### src/rtl/atm_session_ctrl.sv
// atm_session_ctrl: multi-account ATM session FSM with PIN retry lockout,
// per-session withdrawal cap and MENU inactivity timeout.
// Ports: clk, rst (async active-low); front end: start, acc_num, pin,
//   pin_valid, op, op_valid, amount, new_pin; results: balance, done,
//   success, err_code, busy, txn_count.
// Optional: define ATM_AUDIT_EN for the txn_count counter and err hold.
module atm_session_ctrl #(
    parameter int NUM_ACC     = 16,
    parameter int BAL_W       = 32,
    parameter int PIN_W       = 16,
    parameter int MAX_TRIES   = 3,
    parameter int TIMEOUT_CYC = 1024,
    parameter int WD_LIMIT    = 5000,
    localparam int AW = (NUM_ACC > 1) ? $clog2(NUM_ACC) : 1
) (
    input  logic             clk,
    input  logic             rst,
    input  logic             start,
    input  logic [AW-1:0]    acc_num,
    input  logic [PIN_W-1:0] pin,
    input  logic             pin_valid,
    input  logic [2:0]       op,
    input  logic             op_valid,
    input  logic [BAL_W-1:0] amount,
    input  logic [PIN_W-1:0] new_pin,
    output logic [BAL_W-1:0] balance,
    output logic             done,
    output logic             success,
    output logic [2:0]       err_code,
    output logic             busy,
    output logic [15:0]      txn_count
);

    localparam int TW  = $clog2(MAX_TRIES + 1);
    localparam int TMW = $clog2(TIMEOUT_CYC + 1);

    localparam logic [2:0] OP_BAL  = 3'd1;
    localparam logic [2:0] OP_WD   = 3'd2;
    localparam logic [2:0] OP_DEP  = 3'd3;
    localparam logic [2:0] OP_CPIN = 3'd4;
    localparam logic [2:0] OP_EXIT = 3'd5;

    localparam logic [2:0] E_OK      = 3'd0;
    localparam logic [2:0] E_BAD_ACC = 3'd1;
    localparam logic [2:0] E_BAD_PIN = 3'd2;
    localparam logic [2:0] E_LOCKED  = 3'd3;
    localparam logic [2:0] E_FUNDS   = 3'd4;
    localparam logic [2:0] E_LIMIT   = 3'd5;
    localparam logic [2:0] E_OVF     = 3'd6;
    localparam logic [2:0] E_TIMEOUT = 3'd7;

    typedef enum logic [2:0] {
        S_IDLE, S_AUTH, S_MENU, S_EXEC, S_REPORT
    } state_t;

    state_t state, state_n;

    logic [BAL_W-1:0] bal    [NUM_ACC];
    logic [PIN_W-1:0] pin_db [NUM_ACC];
    logic [NUM_ACC-1:0] lock;

    logic [AW-1:0]    idx;
    logic [TW-1:0]    tries;
    logic [TMW-1:0]   timer;
    logic [BAL_W-1:0] session_wd;
    logic [2:0]       op_q;
    logic [BAL_W-1:0] amt_q;
    logic [PIN_W-1:0] npin_q;

    logic [BAL_W-1:0] cur_bal;
    logic [PIN_W-1:0] cur_pin;
    logic [BAL_W:0]   wd_sum;
    logic [BAL_W:0]   dep_sum;
    logic             acc_bad;

    logic             done_n, succ_n;
    logic [2:0]       err_n;
    logic             bal_we, pin_we, lock_set, sess_ld;
    logic             tries_inc, tries_clr, op_ld, wd_add;
    logic [BAL_W-1:0] bal_new;

    assign cur_bal = bal[idx];
    assign cur_pin = pin_db[idx];
    assign wd_sum  = {1'b0, session_wd} + {1'b0, amt_q};
    assign dep_sum = {1'b0, cur_bal} + {1'b0, amt_q};
    assign acc_bad = {1'b0, acc_num} >= (AW + 1)'(NUM_ACC);
    assign busy    = (state != S_IDLE);

    always_ff @(posedge clk or negedge rst) begin
        if (!rst) state <= S_IDLE;
        else      state <= state_n;
    end

    always_comb begin
        state_n   = state;
        done_n    = 1'b0;
        succ_n    = 1'b0;
        err_n     = E_OK;
        bal_we    = 1'b0;
        bal_new   = cur_bal;
        pin_we    = 1'b0;
        lock_set  = 1'b0;
        sess_ld   = 1'b0;
        tries_inc = 1'b0;
        tries_clr = 1'b0;
        op_ld     = 1'b0;
        wd_add    = 1'b0;
        unique case (state)
            S_IDLE: if (start) begin
                if (acc_bad) begin
                    done_n = 1'b1;
                    err_n  = E_BAD_ACC;
                end else if (lock[acc_num]) begin
                    done_n = 1'b1;
                    err_n  = E_LOCKED;
                end else begin
                    sess_ld = 1'b1;
                    state_n = S_AUTH;
                end
            end
            S_AUTH: if (pin_valid) begin
                done_n = 1'b1;
                if (pin == cur_pin) begin
                    succ_n    = 1'b1;
                    tries_clr = 1'b1;
                    state_n   = S_MENU;
                end else if (tries == TW'(MAX_TRIES - 1)) begin
                    lock_set  = 1'b1;
                    tries_clr = 1'b1;
                    err_n     = E_LOCKED;
                    state_n   = S_IDLE;
                end else begin
                    tries_inc = 1'b1;
                    err_n     = E_BAD_PIN;
                end
            end
            S_MENU: begin
                // op_valid takes priority over an expiring timer
                if (op_valid) begin
                    if (op != 3'd0 && op <= OP_EXIT) begin
                        op_ld   = 1'b1;
                        state_n = S_EXEC;
                    end else begin
                        done_n = 1'b1;
                        err_n  = E_BAD_ACC;
                    end
                end else if (timer == TMW'(TIMEOUT_CYC - 1)) begin
                    done_n  = 1'b1;
                    err_n   = E_TIMEOUT;
                    state_n = S_IDLE;
                end
            end
            S_EXEC: begin
                done_n  = 1'b1;
                state_n = S_REPORT;
                unique case (op_q)
                    OP_WD: begin
                        if (amt_q == '0 || amt_q > cur_bal) begin
                            err_n = E_FUNDS;
                        end else if (wd_sum > (BAL_W + 1)'(WD_LIMIT)) begin
                            err_n = E_LIMIT;
                        end else begin
                            succ_n  = 1'b1;
                            bal_we  = 1'b1;
                            bal_new = cur_bal - amt_q;
                            wd_add  = 1'b1;
                        end
                    end
                    OP_DEP: begin
                        if (dep_sum[BAL_W] || amt_q == '0) begin
                            err_n = E_OVF;
                        end else begin
                            succ_n  = 1'b1;
                            bal_we  = 1'b1;
                            bal_new = dep_sum[BAL_W-1:0];
                        end
                    end
                    OP_CPIN: begin
                        if (npin_q == cur_pin) begin
                            err_n = E_BAD_PIN;
                        end else begin
                            succ_n = 1'b1;
                            pin_we = 1'b1;
                        end
                    end
                    OP_BAL: succ_n = 1'b1;
                    OP_EXIT: begin
                        succ_n  = 1'b1;
                        state_n = S_IDLE;
                    end
                    default: err_n = E_BAD_ACC;
                endcase
            end
            S_REPORT: state_n = S_MENU;
            default:  state_n = S_IDLE;
        endcase
    end

    always_ff @(posedge clk or negedge rst) begin
        if (!rst) begin
            for (int i = 0; i < NUM_ACC; i++) begin
                bal[i]    <= BAL_W'((i + 1) * 1000);
                pin_db[i] <= PIN_W'(1000 + i);
            end
            lock       <= '0;
            idx        <= '0;
            tries      <= '0;
            timer      <= '0;
            session_wd <= '0;
            op_q       <= '0;
            amt_q      <= '0;
            npin_q     <= '0;
            balance    <= '0;
            done       <= 1'b0;
            success    <= 1'b0;
            err_code   <= E_OK;
        end else begin
            if (sess_ld) begin
                idx        <= acc_num;
                tries      <= '0;
                session_wd <= '0;
            end
            if (tries_clr) tries <= '0;
            if (tries_inc) tries <= tries + 1'b1;
            if (lock_set)  lock[idx] <= 1'b1;
            if (op_ld) begin
                op_q   <= op;
                amt_q  <= amount;
                npin_q <= new_pin;
            end
            if (bal_we) bal[idx]    <= bal_new;
            if (pin_we) pin_db[idx] <= npin_q;
            if (wd_add) session_wd  <= wd_sum[BAL_W-1:0];
            if (state == S_EXEC) balance <= bal_new;
            timer <= (state == S_MENU && state_n == S_MENU && !op_valid)
                     ? timer + 1'b1 : '0;
            done    <= done_n;
            success <= succ_n;
`ifdef ATM_AUDIT_EN
            // a failed result stays visible one cycle past its done pulse
            err_code <= (!done_n && done && !success) ? err_code : err_n;
`else
            err_code <= err_n;
`endif
        end
    end

`ifdef ATM_AUDIT_EN
    logic [15:0] txn_q;

    always_ff @(posedge clk or negedge rst) begin
        if (!rst) begin
            txn_q <= '0;
        end else if (done_n && succ_n && txn_q != 16'hFFFF) begin
            txn_q <= txn_q + 16'd1;
        end
    end

    assign txn_count = txn_q;
`else
    assign txn_count = 16'd0;
`endif

endmodule

### config.mk
export PLATFORM = ihp-sg13g2
export DESIGN_NAME = atm_session_ctrl
export DESIGN_NICKNAME = d
export VERILOG_FILES = /design/src/rtl/atm_session_ctrl.sv
export SDC_FILE = /design/constraint.sdc
export NUM_CORES = 2
export LEC_CHECK = 0
export BUFFER_PORTS_ARGS = -buffer_cell sg13g2_buf_2
export CAP_MARGIN = 20
export CORE_AREA = 18 18 560 563
export DETAILED_ROUTE_END_ITERATION = 12
export DIE_AREA = 0 0 578 581
export SLEW_MARGIN = 5
export SYNTH_ARGS = -nofsm -noshare
export SYNTH_HDL_FRONTEND = slang
export SYNTH_SLANG_ARGS = --single-unit
### constraint.sdc
create_clock -name clk -period 2.9 [get_ports clk]
set_input_delay 0.145 -clock clk [delete_from_list [all_inputs] [get_ports clk]]
set_output_delay 0.145 -clock clk [all_outputs]
set_load 0.01 [all_outputs]
==> summary.md <==
| Metric | Value |
|---|---|
| Clock Path Buffers | `4` |
| DRT antenna net count | `0` |
| Maximum fanout along the worst path | `6` |
| Status | `finished, violations left` |
| Skew final | `38.12 ps` |
| Number of port buffers | `113` |
| Actual slew at the worst max-slew pin | `777.6 ps` |
| Initial cell density of the core | `29.94%` |
| Static Leak | `12,390 nW` |
| Setup crit start kind | `flop` |
| Final Hold Slack | `128.5 ps` |
| Post-Syn Instances | `4,284` |
| Remaining Overflow, GRT | `0` |
| Final non-filler cell total | `5,609` |
| Worst-skew pair later-pin latency | `440 ps` |
| Final nets | `5,671` |
| Synthesis-stage register bit count | `905` |
| Primary FF master, synth | `dfrbpq_1` |
| # Max-Cap Violations | `0` |
| DRC viols | `0` |
| Initial antenna violation count | `1` |
| Peak supply drop | `7.463 mV` |
| Drt total wl | `203,100 um` |
| Via count | `37,490` |
| ANT cells | `0` |
| First-pass GRT wire length | `297,100 um` |
| Worst setup EP type | `flop` |
| Vias in the first global route | `38,390` |
| Tmin final | `3512 ps` |
| CTS Sinks | `905` |
| PnR worst setup slack | `-612.1 ps` |
| CTS root buf | `buf_16` |
| Min-delay worst type | `input port to async pin` |
| Clock transition at path regs | `20 ps` |
| Register area | `0.04434 mm2` |
| Vias per inst | `6.683` |
| Final Core Density | `37.40%` |
| Ratio of cells with drive above 1 in the final layout | `16.63%` |
| Final worst-path cycle share | `121.1%` |
| Dpl cells | `5,230` |
| Die Footprint | `0.3358 mm2` |
| Synth Warn # | `1` |
| Slowest-stage cell, CP | `dfrbpq_2` |
| Pre-antenna DRT Iters | `5` |
| FMAX | `284.7 MHz` |
| Routability cong. | `0.4795` |
| R2R cell count | `28` |
| Critical setup path kind | `flop to flop` |
| Worst EP arrival | `3820 ps` |
| RSZ-0062 raised after global routing | `yes` |
| Multi-input logic area | `0.03589 mm2` |
| Max-slew violations | `0` |
| Critical Path RT | `3210 ps` |
| Endpoints failing hold | `0` |
| Critical path's most frequent cell | `buf_8` |
| Failing checks | `max-fanout violations, negative setup slack` |
| Hpwl dp | `154,500 um` |
| Tot Pwr | `40.30 mW` |
| CP startpoint | `idx[3]` |
| Distinct cells, synth | `41` |
| Sequential share of the synthesized area | `50.60%` |
| Setup violations, final | `845` |
| Synthesized cell area | `0.08761 mm2` |
| H-tree lvl count | `5` |
| Fill cells | `17,410` |
| 1st-iter DRT viols | `2,445` |
| CP peak stage delay | `230 ps` |
| Pwr dens | `368.1 mW/mm2` |
| IO Count | `130` |
| Worst r2r src | `idx[3]` |
| CTS tree | `built` |
| Largest net degree at the start of global routing | `17` |
| Routed wire per std cell | `36.21 um` |
| Die W | `578 um` |
| Die height | `581 um` |
| Slew HR | `68.99%` |
| Cts bufs inserted | `163` |
| Layout area overhead | `24.95%` |
| Core outline area | `0.2927 mm2` |
| Max-fanout violation count | `1` |
| Syn Area/Cell | `20.45 um2` |
| Num tapcells | `0` |
| Total Routing Usage GR | `7.545%` |
| # rows | `143` |
[power by group]
group | switching, mW | total, mW | internal [mW]
logic | 4.10 | 10.1 | 6.01
clock network | 4.16 | 13.1 | 8.93
registers | 0.0669 | 17.1 | 17.0
[cells by family (layout without fill, tap and decap cells)]
| kind of cell | Yosys count | in the layout | share of synthesized area, % |
|---|---|---|---|
| AO/OA/AOI/OAI | 784 | 784 | 8.781 |
| XOR/XNOR | 84 | 84 | 1.392 |
| buffers and inverters | 695 | 2005 | 8.783 |
| flip-flops | 905 | 905 | 50.60 |
| multiplexers | 710 | 710 | 20.03 |
| other | 1 | 16 | 0.008284 |
| AND/OR/NAND/NOR | 1105 | 1105 | 10.40 |
[through the flow]
step | setup TNS [ps] | area (um2) | setup slack (ps)
after global placement | -492000 | 97220 | -835.8
final | -378760 | 109500 | -612.1
after floorplan | -477.4 | 87800 | -27.92
after detailed placement | -514100 | 97220 | -854.3
after global routing | -493980 | 109500 | -721.0
after CTS | -355100 | 107100 | -565.0
[state kept, by name (all words and copies together) (netlist names)]
name	flops
timer	11
lock	16
session_wd	13
tries	2
state	3
bal	512
err_code	3
amt_q	32
done	1
balance	32
pin_db	256
success	1
op_q	3
npin_q	16
idx	4
[cell usage after synthesis, drive strengths merged, types with 8 or more instances]
master	n	area share [%]
a21o	53	0.77
a21oi	121	1.3
a221oi	49	0.81
a22oi	59	0.73
and2	50	0.52
and4	8	0.13
buf	513	7.6
dfrbpq	905	51
inv	182	1.1
mux2	476	9.9
mux4	234	10
nand2	565	4.7
nand2b	46	0.48
nand3	53	0.55
nand4	41	0.51
nor2	158	1.3
nor2b	44	0.46
nor3	48	0.51
nor4	31	0.47
o21ai	502	5.2
or2	31	0.32
or3	17	0.25
xnor2	61	1.0
xor2	23	0.38
[final timing paths]
| kind | slack (ps) | endpoint |
|---|---|---|
| max in group asynchronous | 1760 | bal[479] |
| min in group clk | 210 | err_code[1] |
| hold reg to reg | 270 | pin_db[7] |
| hold / removal | 130 | pin_db[116] |
| setup reg to reg | -610 | bal[10] |
| setup / recovery | -610 | bal[10] |
[layer usage]
metal	routed length [um]	share of wire (%)	vias up	GRT usage (%)
Metal3	91710	45	969	12.49
Metal2	103900	51	17930	18.02
Metal5	33	0.016	-	0
Metal4	7436	3.7	8	0.2012
Metal1	-	-	18580	-
[critical path, delay by kind of cell, from the launching register on]
kind,cells,cell delay (ps)
buf+inv,13,1330
compound gates,7,940
simple gates,6,620
mux,2,270
flops,1,230
[cell usage in the layout (no fill, tap or decap), types with 61 or more instances in the layout]
cell type / count
a21oi_1: 105
buf_1: 926
buf_16: 239
buf_2: 261
buf_4: 83
buf_8: 254
dfrbpq_1: 902
inv_1: 178
mux2_1: 469
mux4_1: 234
nand2_1: 539
nor2_1: 152
o21ai_1: 502
xnor2_1: 61
[cell type report]
type	count	share of cell area, %
inverters	182	0.9414
clock inverters	1	0.004972
tie cells	16	0.1061
clock buffers	178	7.376
flip-flops and latches	905	40.50
repair buffers	1644	18.28
multi-input cells	2683	32.78
[what timing repair did]
action,in CTS,in global routing
hold buffers,59,0
endpoints found under the hold margin,70,0
endpoints found under the setup margin,847,848
gates resized for setup,84,159
pin swaps,31,101
setup buffers,34,112
No activity file was read; power rests on OpenSTA's default activity.
